==> src/rtl/quet_hienthi_led.sv <==
// rtl/quet_hienthi_led.sv - time-multiplexed 7-segment scan controller
// Drives one BCD nibble and active-low anodes per slot, blanks each slot start, latches updates per frame.
module quet_hienthi_led #(
  parameter int N_DIGITS  = 4,
  parameter int SCAN_DIV  = 50000,
  parameter int BLANK_CYC = 500
) (
  input  logic                  clk,
  input  logic                  rst_n,
  input  logic                  en,
  input  logic [4*N_DIGITS-1:0] upd_data,
  input  logic                  upd_valid,
  output logic                  upd_ready,
  input  logic                  lzs_en,
  output logic [3:0]            data,
  output logic [N_DIGITS-1:0]   an_n,
  output logic                  frame_done
);

  localparam int CNT_W = $clog2(SCAN_DIV);
  localparam int IDX_W = (N_DIGITS > 1) ? $clog2(N_DIGITS) : 1;
  localparam logic [CNT_W-1:0] CNT_LAST   = CNT_W'(SCAN_DIV - 1);
  localparam logic [CNT_W-1:0] BLANK_LAST = CNT_W'(BLANK_CYC - 1);
  localparam logic [IDX_W-1:0] IDX_LAST   = IDX_W'(N_DIGITS - 1);

  typedef enum logic [1:0] {
    IDLE  = 2'd0,
    BLANK = 2'd1,
    SHOW  = 2'd2
  } state_e;

  state_e                state_q, state_d;
  logic [IDX_W-1:0]      idx_q, idx_d;
  logic [CNT_W-1:0]      cnt_q, cnt_d;
  logic [4*N_DIGITS-1:0] disp_q, disp_d;
  logic [4*N_DIGITS-1:0] pend_q, pend_d;
  logic                  upd_ready_q, upd_ready_d;
  logic [3:0]            data_q, data_d;
  logic [N_DIGITS-1:0]   an_n_q, an_n_d;
  logic                  frame_done_q, frame_done_d;

  logic                  slot_end;
  logic                  frame_end;
  logic                  move;
  logic [3:0]            cur_digit;
  logic [N_DIGITS-1:0]   supp;
  logic                  zero_above;

  assign slot_end  = (state_q == SHOW) && (cnt_q == CNT_LAST);
  assign frame_end = slot_end && (idx_q == IDX_LAST);
  // A held update is pending exactly while upd_ready is low.
  assign move      = !upd_ready_q && ((state_q == IDLE) || frame_end);
  assign cur_digit = disp_q[{idx_q, 2'b00} +: 4];

  always_comb begin
    supp       = '0;
    zero_above = 1'b1;
    for (int i = N_DIGITS - 1; i >= 1; i--) begin
      zero_above = zero_above && (disp_q[4*i +: 4] == 4'd0);
      supp[i]    = lzs_en && zero_above;
    end
  end

  always_comb begin
    state_d = state_q;
    idx_d   = idx_q;
    cnt_d   = cnt_q;
    case (state_q)
      IDLE: begin
        idx_d = '0;
        cnt_d = '0;
        if (en) state_d = BLANK;
      end
      BLANK: begin
        if (!en) begin
          state_d = IDLE;
          idx_d   = '0;
          cnt_d   = '0;
        end else begin
          cnt_d = cnt_q + CNT_W'(1);
          if (cnt_q == BLANK_LAST) state_d = SHOW;
        end
      end
      SHOW: begin
        if (!en) begin
          state_d = IDLE;
          idx_d   = '0;
          cnt_d   = '0;
        end else if (slot_end) begin
          state_d = BLANK;
          cnt_d   = '0;
          idx_d   = (idx_q == IDX_LAST) ? '0 : idx_q + IDX_W'(1);
        end else begin
          cnt_d = cnt_q + CNT_W'(1);
        end
      end
      default: begin
        state_d = IDLE;
        idx_d   = '0;
        cnt_d   = '0;
      end
    endcase
  end

  // Outputs are a registered view of the current slot; dropping en blanks them at once.
  always_comb begin
    data_d       = 4'hF;
    an_n_d       = '1;
    frame_done_d = en && frame_end;
    if (en && (state_q != IDLE)) data_d = cur_digit;
    if (en && (state_q == SHOW) && !supp[idx_q]) an_n_d = ~(N_DIGITS'(1) << idx_q);
  end

  always_comb begin
    disp_d      = disp_q;
    pend_d      = pend_q;
    upd_ready_d = upd_ready_q;
    if (move) begin
      disp_d      = pend_q;
      upd_ready_d = 1'b1;
    end else if (upd_valid && upd_ready_q) begin
      pend_d      = upd_data;
      upd_ready_d = 1'b0;
    end
  end

  always_ff @(posedge clk) begin
    if (!rst_n) begin
      state_q      <= IDLE;
      idx_q        <= '0;
      cnt_q        <= '0;
      disp_q       <= {N_DIGITS{4'hF}};
      pend_q       <= '0;
      upd_ready_q  <= 1'b1;
      data_q       <= 4'hF;
      an_n_q       <= '1;
      frame_done_q <= 1'b0;
    end else begin
      state_q      <= state_d;
      idx_q        <= idx_d;
      cnt_q        <= cnt_d;
      disp_q       <= disp_d;
      pend_q       <= pend_d;
      upd_ready_q  <= upd_ready_d;
      data_q       <= data_d;
      an_n_q       <= an_n_d;
      frame_done_q <= frame_done_d;
    end
  end

  assign upd_ready  = upd_ready_q;
  assign data       = data_q;
  assign an_n       = an_n_q;
  assign frame_done = frame_done_q;

endmodule

==> config.mk <==
export PLATFORM = ihp-sg13g2
export DESIGN_NAME = quet_hienthi_led
export DESIGN_NICKNAME = d
export VERILOG_FILES = /design/src/rtl/quet_hienthi_led.sv
export SDC_FILE = /design/constraint.sdc
export NUM_CORES = 1
export LEC_CHECK = 0
export ABC_AREA = 1
export BUFFER_PORTS_ARGS = -buffer_cell sg13g2_buf_2
export CORE_MARGIN = 20
export CORE_UTILIZATION = 50
export CTS_BUF_LIST = sg13g2_buf_8
export DETAILED_ROUTE_END_ITERATION = 16
export GPL_TIMING_DRIVEN = 0
export HOLD_SLACK_MARGIN = 0.03
export PLACE_DENSITY = 0.75
export SLEW_MARGIN = 15
export SYNTH_ARGS = -nofsm -noshare
export SYNTH_HDL_FRONTEND = slang
export SYNTH_SLANG_ARGS = --single-unit
==> constraint.sdc <==
create_clock -name clk -period 1.6 [get_ports clk]
set_input_delay 0.16 -clock clk [delete_from_list [all_inputs] [get_ports clk]]
set_output_delay 0.16 -clock clk [all_outputs]
set_load 0.05 [all_outputs]
# Word level (Yosys, flattened, before mapping)

Index checks and enable logic that the tools add are counted.

Multiplexer cells: 17
Reductions and logical operators: 27
Eq/ne operators: 9
$add $sub $neg: 2
Bitwise operators: 3
Shifts and indexed selects: 2
$lt $le $gt $ge: 1

Operator list:

| kind                                                                  | count |
|---|---|
| 16-bit two-way mux                                                    | 3 |
| 16-bit one-hot mux with 2 select lines                                | 1 |
| 2-bit two-way mux                                                     | 9 |
| 16-bit by 1-bit adder with 16-bit output (second input constant)      | 1 |
| 16-bit == test (second input constant)                                | 1 |
| 16-bit by 9-bit == test with 1-bit output (second input constant)     | 1 |
| 16-bit by 5-bit indexed part select with 4-bit output                 | 1 |
| 1-bit logical AND                                                     | 13 |
| 4-bit zero test                                                       | 3 |
| 2-bit AND reduction                                                   | 4 |
| 3-bit != test (second input constant)                                 | 2 |
| 2-bit one-hot mux with 3 select lines                                 | 1 |
| 2-bit == test (second input constant)                                 | 2 |
| 2-bit != test (second input constant)                                 | 2 |
| 4-bit inverter                                                        | 1 |
| 2-bit one-hot mux with 2 select lines                                 | 1 |
| 1-bit by 2-bit left shift with 4-bit output (first input constant)    | 1 |
| 2-bit by 3-bit < comparator with 1-bit output (second input constant) | 1 |
| 3-bit AND reduction                                                   | 1 |
| 2-bit by 1-bit adder with 2-bit output (second input constant)        | 1 |
| 1-bit binary-select mux with 2-bit select                             | 1 |
| 2-bit by 1-bit == test with 1-bit output (second input constant)      | 1 |
| 1-bit zero test                                                       | 2 |
| 2-bit zero test                                                       | 1 |
| 5 further kinds                                                       | 6 |

Register bits: 62
Word-level logic and storage cells: 70

# Longest topological paths before layout

Gate-level depths: netlist of the first run.

Word-level depth: 9
Gate-level depth with buffers: 10
Mapped depth without buffers: 9

# Worst setup path after synthesis of the first run

Ideal clock, no wire load.

Kind: reg2reg
Start: register cnt_q[0]
End: register disp_q[4]
Slack: 0.443 ns
Data arrival time: 1.030 ns
Data required time: 1.473 ns
Period minus slack after synthesis: 1.157 ns
Cell stages (with the launch flop): 11
Setup time: 0.127 ns
Cells stage by stage: dfrbpq_1 > nand2_2 > nor3_2 > inv_2 > nor2_2 > nand3_1 > nand2_2 > nand2_2 > buf_8 > nand2_2 > nand3_1

Longest elaborated chain between the ends: 5

Ends and longest elaborated chain:

| what                     | line | source |
|---|---|---|
| start: declaration       | 34   | `logic [CNT_W-1:0] cnt_q, cnt_d;` |
| start signal: assignment | 141  | `cnt_q <= cnt_d;` |
| 16-bit == test           | 49   | `assign slot_end = (state_q == SHOW) && (cnt_q == CNT_LAST);` |
| 1-bit logical AND        | 49   |  |
| 1-bit logical AND        | 50   | `assign frame_end = slot_end && (idx_q == IDX_LAST);` |
| 1-bit logical OR         | 52   | `assign move = !upd_ready_q && ((state_q == IDLE) \|\| frame_end);` |
| 1-bit logical AND        | 52   |  |
| end signal: assignment   | 132  | `disp_q <= {N_DIGITS{4'hF}};` |
| end signal: assignment   | 142  | `disp_q <= disp_d;` |
| end: declaration         | 35   | `logic [4*N_DIGITS-1:0] disp_q, disp_d;` |

Every way passes these cells.
A chain may end at the register's enable or synchronous reset.

# Worst setup path after layout of the first run

Start: register cnt_q[13]
End: register disp_q[2]

The elaborated chain is that of the path after synthesis.

==> results of run 1 <==
-- worst paths after layout --
path | endpoint | depth (start not counted) | from | slack, ns
max | disp_q[2] | 9 | cnt_q[13] | 0.20
min | pend_q[3] | 3 | upd_data[3] | 0.14
max reg2reg | disp_q[2] | 9 | cnt_q[13] | 0.20
min reg2reg | cnt_q[0] | 1 | cnt_q[0] | 0.28
-- placed cells by master, fill, tap and decap left out --
cell | netlist | layout
a22oi_1 | 4 | 4
nand4_1 | 4 | 4
buf_8 | 1 | 18
inv_1 | 35 | 37
or3_1 | 1 | 1
and3_1 | 1 | 1
nand3_1 | 42 | 42
nor2b_1 | 5 | 5
a21o_1 | 1 | 1
dfrbpq_1 | 62 | 62
nor4_1 | 1 | 1
tiehi | 1 | 62
a21oi_1 | 28 | 28
nand3b_1 | 1 | 1
nand2b_1 | 1 | 1
a221oi_1 | 1 | 1
buf_1 | 8 | 20
nand2_1 | 30 | 30
nor3_1 | 16 | 16
xnor2_1 | 3 | 3
nor3_2 | 2 | 2
and2_1 | 1 | 1
nor2_2 | 1 | 1
buf_2 | 1 | 31
o21ai_1 | 20 | 20
nor2_1 | 31 | 31
nand2_2 | 12 | 12
inv_2 | 1 | 1
-- stage by stage --
| stage | std cells | worst slack [ns] | total power (uW) | hold slack (ns) | utilization (%) |
|---|---|---|---|---|---|
| after floorplan | 376 | 0.4427 | 2343 | 0.2579 | - |
| final | 437 | 0.1968 | 3611 | 0.1428 | 64.25 |
| after global placement | 405 | 0.2342 | 2403 | 0.2711 | 59.15 |
| after CTS | 436 | 0.04983 | 3634 | 0.1338 | 64.16 |
| after detailed placement | 416 | 0.01049 | 2423 | 0.2734 | 59.95 |
| after global routing | 437 | 0.05268 | 3727 | 0.1363 | 64.25 |
-- final cells by class --
| class | instances | area share (%) |
|---|---|---|
| Buffer | 10 | 1.418 |
| Tie cell | 62 | 7.035 |
| Clock inverter | 2 | 0.1702 |
| Sequential cell | 62 | 47.49 |
| Multi-Input combinational cell | 206 | 28.91 |
| Clock buffer | 17 | 6.269 |
| Inverter | 36 | 3.092 |
| Timing Repair Buffer | 42 | 5.617 |
-- flip-flops by register name, summed over array words and instances, names as in the netlist --
name	cells
pend_q	16
upd_ready	1
state_q	2
idx_q	2
disp_q	16
cnt_q	16
data	4
an_n	4
frame_done	1
-- layer usage --
layer / vias to the layer above / track usage (%) / wire length, um / part of all wire, %
Metal4: 0 / 0 / 242 / 2.8
Metal1: 1288 / - / - / -
Metal3: 60 / 10.62 / 4082 / 47
Metal2: 1018 / 15.79 / 4391 / 50
Metal5: - / 0 / 0 / 0
-- timing repair --
item / in CTS / in global routing
gates resized for setup: 0 / 1
setup buffers: 1 / 1
endpoints found under the setup margin: 1 / 8
pin swaps: 1 / 0
hold endpoints to repair: 0 / 0
-- cell families (layout without fill, tap and decap cells) --
| family | count (synthesis) | count (layout) | share of synthesized area [%] |
|---|---|---|---|
| XOR/XNOR | 3 | 3 | 0.8404 |
| AO/OA/AOI/OAI | 54 | 54 | 9.766 |
| buffers and inverters | 46 | 107 | 5.567 |
| flip-flops | 62 | 62 | 58.62 |
| AND/OR/NAND/NOR | 149 | 149 | 25.07 |
| other | 1 | 62 | 0.1401 |
-- tightest hold or removal path, stage by stage --
cell     delay (ns)
buf_2          0.06
o21ai_1        0.08
a21oi_1        0.03
-- report_power, final --
part           total [uW]  internal (uW)  switching, uW
Sequential           2180           2140           43.0
Combinational         227           84.5            143
Clock                1200            774            426
Total                3610           3000            611
==> results.py, run 1 <==
metrics = {
    "yosys": {
        "yosysMostFrequentCell": "dfrbpq_1",
        "synth_area_leaders": "dfrbpq_1, nand3_1, a21oi_1",
        "synth_area_sq_mm": 0.005182,
        "synth_top_cell_area_share_pct": 58.62,
        "netlist_instances": 315,
        "synthFlopType": "dfrbpq_1",
        "yosys_warnings": 1,
        "ys_types": 28,
        "synth-seq-cells": 62,
        "synth.avg_cell_area_sq_um": 16.45,
        "yosys.area.top_type": "dfrbpq_1",
        "ys_seq_area_share_pct": 58.62,
        "synth_common_cells": "dfrbpq_1, nand3_1, inv_1, nor2_1, nand2_1",
    },
    "cts": {
        "cts_buffer_depth": 2,
        "htreeDepth": 4,
        "path_clk_slew_ns": 0.03,
        "cts_tree": "built",
        "cts_hold_buf": 0,
        "tritoncts.num_buffers": 17,
        "clock_latency_ns": 0.22,
        "cts-root-buf": "buf_8",
        "cts.sinks": 62,
    },
    "sta": {
        "fanout_violations": 1,
        "period_minus_slack_ns": 1.403,
        "max-slew-margin-rel_pct": 88.02,
        "grt_setup_unrepaired": "false",
        "tns_ns": 0,
        "finalCritPeriodShare_pct": 87.70,
        "fmax_ghz": 0.7126,
        "setup_viol": 0,
        "hold_viol_final": 0,
        "worst_slew_pin_slew_ns": 0.3003,
        "maxSlewViolCount": 0,
        "fin_worst_skew_ns": 0.006890,
    },
    "worst_setup_path": {
        "crit_required_ns": 1.70,
        "crit_chain": "inv_1, nand3_1, nor3_1, nand3_1, nand2_2, buf_2, buf_1, nand3_1, nand3_1",
        "path_class": "register to register",
        "worst_path_dominant_cell_family": "simple AND/OR/NAND/NOR gates",
        "crit_slowest_cell": "dfrbpq_1",
        "cpMostUsedCell": "nand3_1",
        "setup.worst_path.start_class": "register",
        "path_max_fanout": 8,
        "cp_num_buf_inv": 3,
        "crit_path_end_kind": "register",
        "worstPathArrival_ns": 1.51,
        "slowest_delay_ns": 0.22,
    },
    "cells_and_area": {
        "seq_area_sq_mm": 0.003037,
        "n_fill_cell": 529,
        "area_delta_synth_final_pct": 23.42,
        "stdcell_area_sq_mm": 0.006396,
        "multiInputGateArea_sq_mm": 0.001849,
        "fin_nets": 458,
        "drive_above_1_share_pct": 14.87,
        "diodes": 0,
    },
    "flow_run": {
        "max-cap-violations": 0,
    },
    "detailed_routing": {
        "vias_per_cell": 5.414,
        "wl_per_cell_um": 19.95,
        "drt-pass1-iter-count": 4,
        "antenna_left": 0,
        "drtIter0Drc": 101,
        "vias": 2366,
        "post-route-drc-count": 0,
        "drt_wl_total_um": 8717,
    },
    "placement": {
        "dp.final_hpwl_um": 6769,
        "place.gp.congestion": 0.5146,
        "port_buffers": 29,
        "post_dp_cell_area_sq_mm": 0.005968,
    },
    "pwr": {
        "leakage_uw": 0.2523,
        "peakVddDrop_mv": 6.995,
        "p_per_area_mw_per_mm2": 564.6,
    },
    "floorplanning": {
        "start_util_pct": 52.06,
        "die_w_um": 141.8,
        "nWellTaps": 0,
        "pin_count": 31,
        "coreArea_sq_mm": 0.009954,
        "num_rows": 26,
        "fp.dieH_um": 141.8,
        "die_area_sq_mm": 0.02011,
    },
    "global_routing": {
        "overflow": 0,
        "grt_usage_pct": 6.447,
        "grt_pass1_wl_um": 14200,
        "grt_pass1_vias": 2383,
        "antenna_found_initial": 0,
        "grt_start_max_net_pins": 17,
    },
    "outcome": {
        "status": "finished, violations left",
        "violations": "fanout limit",
    },
    "worst_hold_path": {
        "hp-class": "input pin to register",
    },
}
No activity file was read; power rests on OpenSTA's default activity.
==> run 2, diff against run 1 <==
--- a/config.mk
+++ b/config.mk
@@ -11,7 +11,6 @@
 export CORE_UTILIZATION = 50
 export CTS_BUF_LIST = sg13g2_buf_8
 export DETAILED_ROUTE_END_ITERATION = 16
-export GPL_TIMING_DRIVEN = 0
 export HOLD_SLACK_MARGIN = 0.03
 export PLACE_DENSITY = 0.75
 export SLEW_MARGIN = 15
==> results.py, run 2 (synthesis results as in run 1) <==
metrics = {
    "worst_setup_path": {
        "slowest_delay_ns": 0.20,
        "r2r_cells": 10,
        "path_max_fanout": 8,
        "crit_path_end_kind": "register",
        "crit_required_ns": 1.70,
        "path_class": "register to register",
        "crit_path_end": "disp_q[15]",
        "crit_chain": "nand2_2, nor3_2, inv_2, nor2_2, nand3_1, nand2_2, nand2_2, buf_1, nand2_1, nand3_1",
        "cp_num_buf_inv": 2,
        "r2r_start": "cnt_q[0]",
        "cp-startpoint": "cnt_q[0]",
        "crit_cells": 10,
        "cpMostUsedCell": "nand2_2",
        "rrSetupSlack_ns": 0.25,
        "worst_path_dominant_cell_family": "simple AND/OR/NAND/NOR gates",
        "setup.worst_path.start_class": "register",
        "rr_endpoint": "disp_q[15]",
        "worstPathArrival_ns": 1.44,
        "crit_slowest_cell": "dfrbpq_1",
    },
    "cts": {
        "htreeDepth": 4,
        "cts_hold_buf": 0,
        "tritoncts.num_buffers": 17,
        "cts_buffer_depth": 2,
        "ctsResizeCount": 0,
        "cts.sinks": 62,
        "path_clk_slew_ns": 0.03,
        "post-cts-setup-buffers": 0,
        "cts-root-buf": "buf_8",
        "cts_tree": "built",
        "clock_latency_ns": 0.22,
    },
    "pwr": {
        "p_per_area_mw_per_mm2": 566.3,
        "leakage_uw": 0.2542,
        "peakVddDrop_mv": 4.608,
    },
    "detailed_routing": {
        "metal4_length_um": 210,
        "drtIter0Drc": 129,
        "vias_per_cell": 5.297,
        "metal2Wirelength_um": 4158,
        "drt-pass1-iter-count": 4,
        "post-route-drc-count": 0,
        "antenna_left": 0,
        "wl_per_cell_um": 19.20,
        "drt_wl_total_um": 8277,
        "routed-wl-metal3_um": 3907,
        "vias": 2283,
    },
    "global_routing": {
        "grt_pass1_vias": 2357,
        "overflow": 0,
        "grt_pass1_wl_um": 13550,
        "antenna_found_initial": 0,
        "grt_usage_pct": 6.086,
        "grt_start_max_net_pins": 17,
    },
    "cells_and_area": {
        "reg.largest.list": "cnt_q (16), disp_q (16), pend_q (16)",
        "diodes": 0,
        "fin_nets": 452,
        "area_delta_synth_final_pct": 22.23,
        "stdcell_area_sq_mm": 0.006334,
        "fin_util_pct": 63.63,
        "finalNonFillerCells": 431,
        "layout_common_cells": "dfrbpq_1, tiehi, nand3_1, inv_1, nor2_1",
        "drive_above_1_share_pct": 14.62,
        "n_fill_cell": 532,
    },
    "floorplanning": {
        "nWellTaps": 0,
        "pin_count": 31,
        "coreArea_sq_mm": 0.009954,
        "start_util_pct": 52.06,
        "fp.dieH_um": 141.8,
        "die_w_um": 141.8,
        "num_rows": 26,
        "die_area_sq_mm": 0.02011,
    },
    "outcome": {
        "status": "finished, violations left",
        "violations": "fanout limit",
    },
    "sta": {
        "fmax_ghz": 0.7429,
        "hold-worst-slack_ns": 0.1419,
        "max-slew-margin-rel_pct": 87.96,
        "hold_viol_final": 0,
        "worst_slew_pin_slew_ns": 0.3018,
        "tns_ns": 0,
        "period_minus_slack_ns": 1.346,
        "finalCritPeriodShare_pct": 84.13,
        "fanout_violations": 1,
        "maxSlewViolCount": 0,
        "grt_setup_unrepaired": "false",
        "fin_worst_skew_ns": 0.004860,
        "setup_viol": 0,
    },
    "flow_run": {
        "max-cap-violations": 0,
    },
    "placement": {
        "post_dp_cell_area_sq_mm": 0.005922,
        "port_buffers": 30,
        "place.gp.congestion": 0.5081,
        "dp.final_hpwl_um": 6486,
        "dp.cells": 412,
    },
    "worst_hold_path": {
        "hp-class": "input pin to register",
    },
}
## run 2: cell types whose count changed in the layout (fill, tap and decap cells not counted), sizes merged
cell and delta:
buf -6
## run 2: area by class of cell
type | instances | area [sq um] | area share (%)
Tie cell | 62 | 450.0 | 7.104
Timing Repair Buffer | 46 | 388.3 | 6.130
Clock inverter | 2 | 10.89 | 0.1719
Inverter | 36 | 197.8 | 3.122
Multi-Input combinational cell | 206 | 1849 | 29.19
Clock buffer | 17 | 401.0 | 6.331
Sequential cell | 62 | 3037 | 47.95
## run 2: per-layer routing
layer | track usage (%) | up-vias | share of wire [%]
Metal1 | - | 1273 | -
Metal2 | 14.44 | 970 | 50
Metal3 | 10.37 | 40 | 47
Metal4 | 0 | 0 | 2.5
Metal5 | 0 | - | 0
## run 2: where the power goes
part / total (uW) / switching, uW / internal (uW)
Combinational: 213 / 135 / 77.3
Clock: 1190 / 414 / 773
Sequential: 2190 / 44.4 / 2140
## run 2: worst register-to-register path, stage by stage, from the launching register on
cell	delay [ns]
dfrbpq_1	0.20
nand2_2	0.08
nor3_2	0.17
inv_2	0.07
nor2_2	0.07
nand3_1	0.12
nand2_2	0.11
nand2_2	0.07
buf_1	0.19
nand2_1	0.07
nand3_1	0.07
## run 2: worst min-delay path by stage
stage,start,slack (ns),to,cells after the start
after CTS,upd_data[7],0.13,pend_q[7],3
final,rst_n,0.14,pend_q[15],3
after global routing,upd_data[7],0.14,pend_q[7],3
after detailed placement,cnt_q[0],0.27,cnt_q[0],1
after global placement,cnt_q[0],0.27,cnt_q[0],1
after floorplan,cnt_q[0],0.26,cnt_q[0],1
## run 2: stage by stage
stage          total power, uW  setup slack [ns]
2_1_floorplan             2343            0.4427
3_3_place_gp              2402            0.3330
3_5_place_dp              2413            0.2671
4_1_cts                   3609            0.2566
5_1_grt                   3704            0.1025
6_report                  3587            0.2539
==> run 3, diff against run 2 <==
--- a/config.mk
+++ b/config.mk
@@ -12,7 +12,7 @@
 export CTS_BUF_LIST = sg13g2_buf_8
 export DETAILED_ROUTE_END_ITERATION = 16
 export HOLD_SLACK_MARGIN = 0.03
-export PLACE_DENSITY = 0.75
+export PLACE_DENSITY = 0.78
 export SLEW_MARGIN = 15
 export SYNTH_ARGS = -nofsm -noshare
 export SYNTH_HDL_FRONTEND = slang
==> constraint.sdc (replaced) <==
create_clock -name clk -period 1.1 [get_ports clk]
set_input_delay 0.11 -clock clk [delete_from_list [all_inputs] [get_ports clk]]
set_output_delay 0.11 -clock clk [all_outputs]
set_load 0.05 [all_outputs]
==> results.py, run 3 (synthesis results as in run 1) <==
metrics = {
    "outcome": {
        "status": "finished, violations left",
        "violations": "fanout limit, setup timing",
    },
    "sta": {
        "finalCritPeriodShare_pct": 106.4,
        "worst_slew_pin_slew_ns": 0.3109,
        "fmax_ghz": 0.8546,
        "period_minus_slack_ns": 1.170,
        "setup_ws_ns": -0.07015,
        "setup_viol": 20,
        "maxSlewViolCount": 0,
        "fin_worst_skew_ns": 0.007683,
        "hold_viol_final": 0,
        "max-slew-margin-rel_pct": 87.60,
        "grt_setup_unrepaired": "true",
        "fanout_violations": 1,
    },
    "placement": {
        "port_buffers": 30,
        "place.gp.congestion": 0.5191,
        "dp.cells": 444,
        "post-place-ws_ns": -0.08019,
        "dp.final_hpwl_um": 7023,
    },
    "worst_hold_path": {
        "min-delay-start": "upd_data[3]",
        "hp-class": "input pin to register",
        "hold_depth": 3,
        "min_to": "pend_q[3]",
    },
    "worst_setup_path": {
        "r2r_start": "cnt_q[9]",
        "rr_endpoint": "cnt_q[15]",
        "setup.worst_path.start_class": "register",
        "crit_required_ns": 1.20,
        "path_max_fanout": 5,
        "rrSetupSlack_ns": -0.07,
        "path_class": "register to register",
        "worstPathArrival_ns": 1.27,
        "r2r_cells": 8,
        "crit_path_end_kind": "register",
    },
    "detailed_routing": {
        "drtIter0Drc": 140,
        "drt-pass1-iter-count": 4,
        "drt_wl_total_um": 9566,
        "vias": 2554,
        "post-route-drc-count": 0,
        "metal4_length_um": 343,
        "metal2Wirelength_um": 5370,
        "wl_per_cell_um": 19.60,
        "routed-wl-metal3_um": 3852,
        "vias_per_cell": 5.234,
        "top_layer": "Metal4",
        "antenna_left": 0,
    },
    "pwr": {
        "leakage_uw": 0.2309,
        "peakVddDrop_mv": 6.348,
        "p_per_area_mw_per_mm2": 781.0,
        "total_power_uw": 5386,
    },
    "global_routing": {
        "antenna_found_initial": 0,
        "grt_pass1_wl_um": 15070,
        "overflow": 0,
        "grt_pass1_vias": 2582,
        "grt_start_max_net_pins": 17,
        "grt_usage_pct": 6.768,
    },
    "cells_and_area": {
        "layout_common_cells": "tiehi, dfrbpq_1, buf_1, inv_1, nand3_1",
        "diodes": 0,
        "area_delta_synth_final_pct": 33.09,
        "drive_above_1_share_pct": 22.34,
        "finalNonFillerCells": 488,
        "n_fill_cell": 480,
        "fin_util_pct": 69.29,
        "reg.largest.list": "cnt_q (16), disp_q (16), pend_q (16)",
        "layout_commonest_cell": "tiehi",
        "fin_nets": 496,
    },
    "floorplanning": {
        "fp.dieH_um": 141.8,
        "nWellTaps": 0,
        "coreArea_sq_mm": 0.009954,
        "die_w_um": 141.8,
        "start_util_pct": 52.06,
        "num_rows": 26,
        "pin_count": 31,
        "die_area_sq_mm": 0.02011,
    },
    "cts": {
        "cts_tree": "built",
        "cts_buffer_depth": 2,
        "tritoncts.num_buffers": 17,
        "path_clk_slew_ns": 0.03,
        "htreeDepth": 4,
        "clock_latency_ns": 0.22,
        "cts_hold_buf": 0,
        "cts.sinks": 62,
        "cts-root-buf": "buf_8",
    },
    "flow_run": {
        "max-cap-violations": 0,
    },
}
## run 3: changes by cell type in the layout (fill, tap and decap cells not counted), moves of 7 or more
cell      change
buf_1        +33
buf_2         +9
dfrbpq_1      -7
dfrbpq_2      +7
inv_1         +9
nand2_1      -11
nand2_2      +11
nor2_1        -7
nor2_2        +7
## run 3: how the worst max path moves through the flow
| stage | from | slack, ns | endpoint | depth (start not counted) |
|---|---|---|---|---|
| global route | cnt_q[9] | -0.17 | cnt_q[14] | 8 |
| detailed placement | cnt_q[1] | -0.08 | cnt_q[15] | 8 |
| CTS | cnt_q[1] | -0.05 | cnt_q[15] | 8 |
| global placement | cnt_q[10] | -0.01 | disp_q[13] | 9 |
| finish | cnt_q[9] | -0.07 | cnt_q[15] | 8 |
| floorplan | cnt_q[1] | -0.05 | disp_q[4] | 10 |
## run 3: report_power, final
part           switching [uW]  total (uW)  internal [uW]
clock network             671        1830           1160
logic                     226         372            145
registers                65.0        3180           3120
## run 3: per-layer routing
layer,GRT usage (%),vias to the layer above
Metal1,-,1372
Metal5,0,-
Metal4,0,0
Metal3,10.24,73
Metal2,17.77,1109
## run 3: what timing repair did
item,CTS,global route
resized for setup,13,30
setup endpoints to repair,25,32
setup buffers,8,6
pin swaps,2,10
## run 3: per-stage QoR
step	TNS [ns]	hold slack (ns)	cell area [sq um]
after floorplan	-0.4508	0.2283	5626
after global placement	-0.1444	0.2564	6171
after detailed placement	-0.7775	0.2595	6171
after CTS	-0.3300	0.07786	6768
after global routing	-2.951	0.07311	6897
final	-1.033	0.09148	6897
## run 3: cell type report
| cell class | count | area, sq um | share of cell area, % |
|---|---|---|---|
| Clock buffer | 17 | 401.0 | 5.814 |
| Sequential cell | 62 | 3050 | 44.23 |
| Tie cell | 62 | 450.0 | 6.525 |
| Inverter | 36 | 205.0 | 2.973 |
| Multi-Input combinational cell | 206 | 1952 | 28.31 |
| Clock inverter | 15 | 81.65 | 1.184 |
| Timing Repair Buffer | 90 | 756.6 | 10.97 |
## run 3: critical path, stage by stage (launching register included)
cell,delay (ns)
dfrbpq_1,0.20
buf_2,0.10
nand2_1,0.06
inv_1,0.06
nand4_1,0.19
nor3_2,0.18
nand3_1,0.15
nand2_1,0.06
a21oi_1,0.06
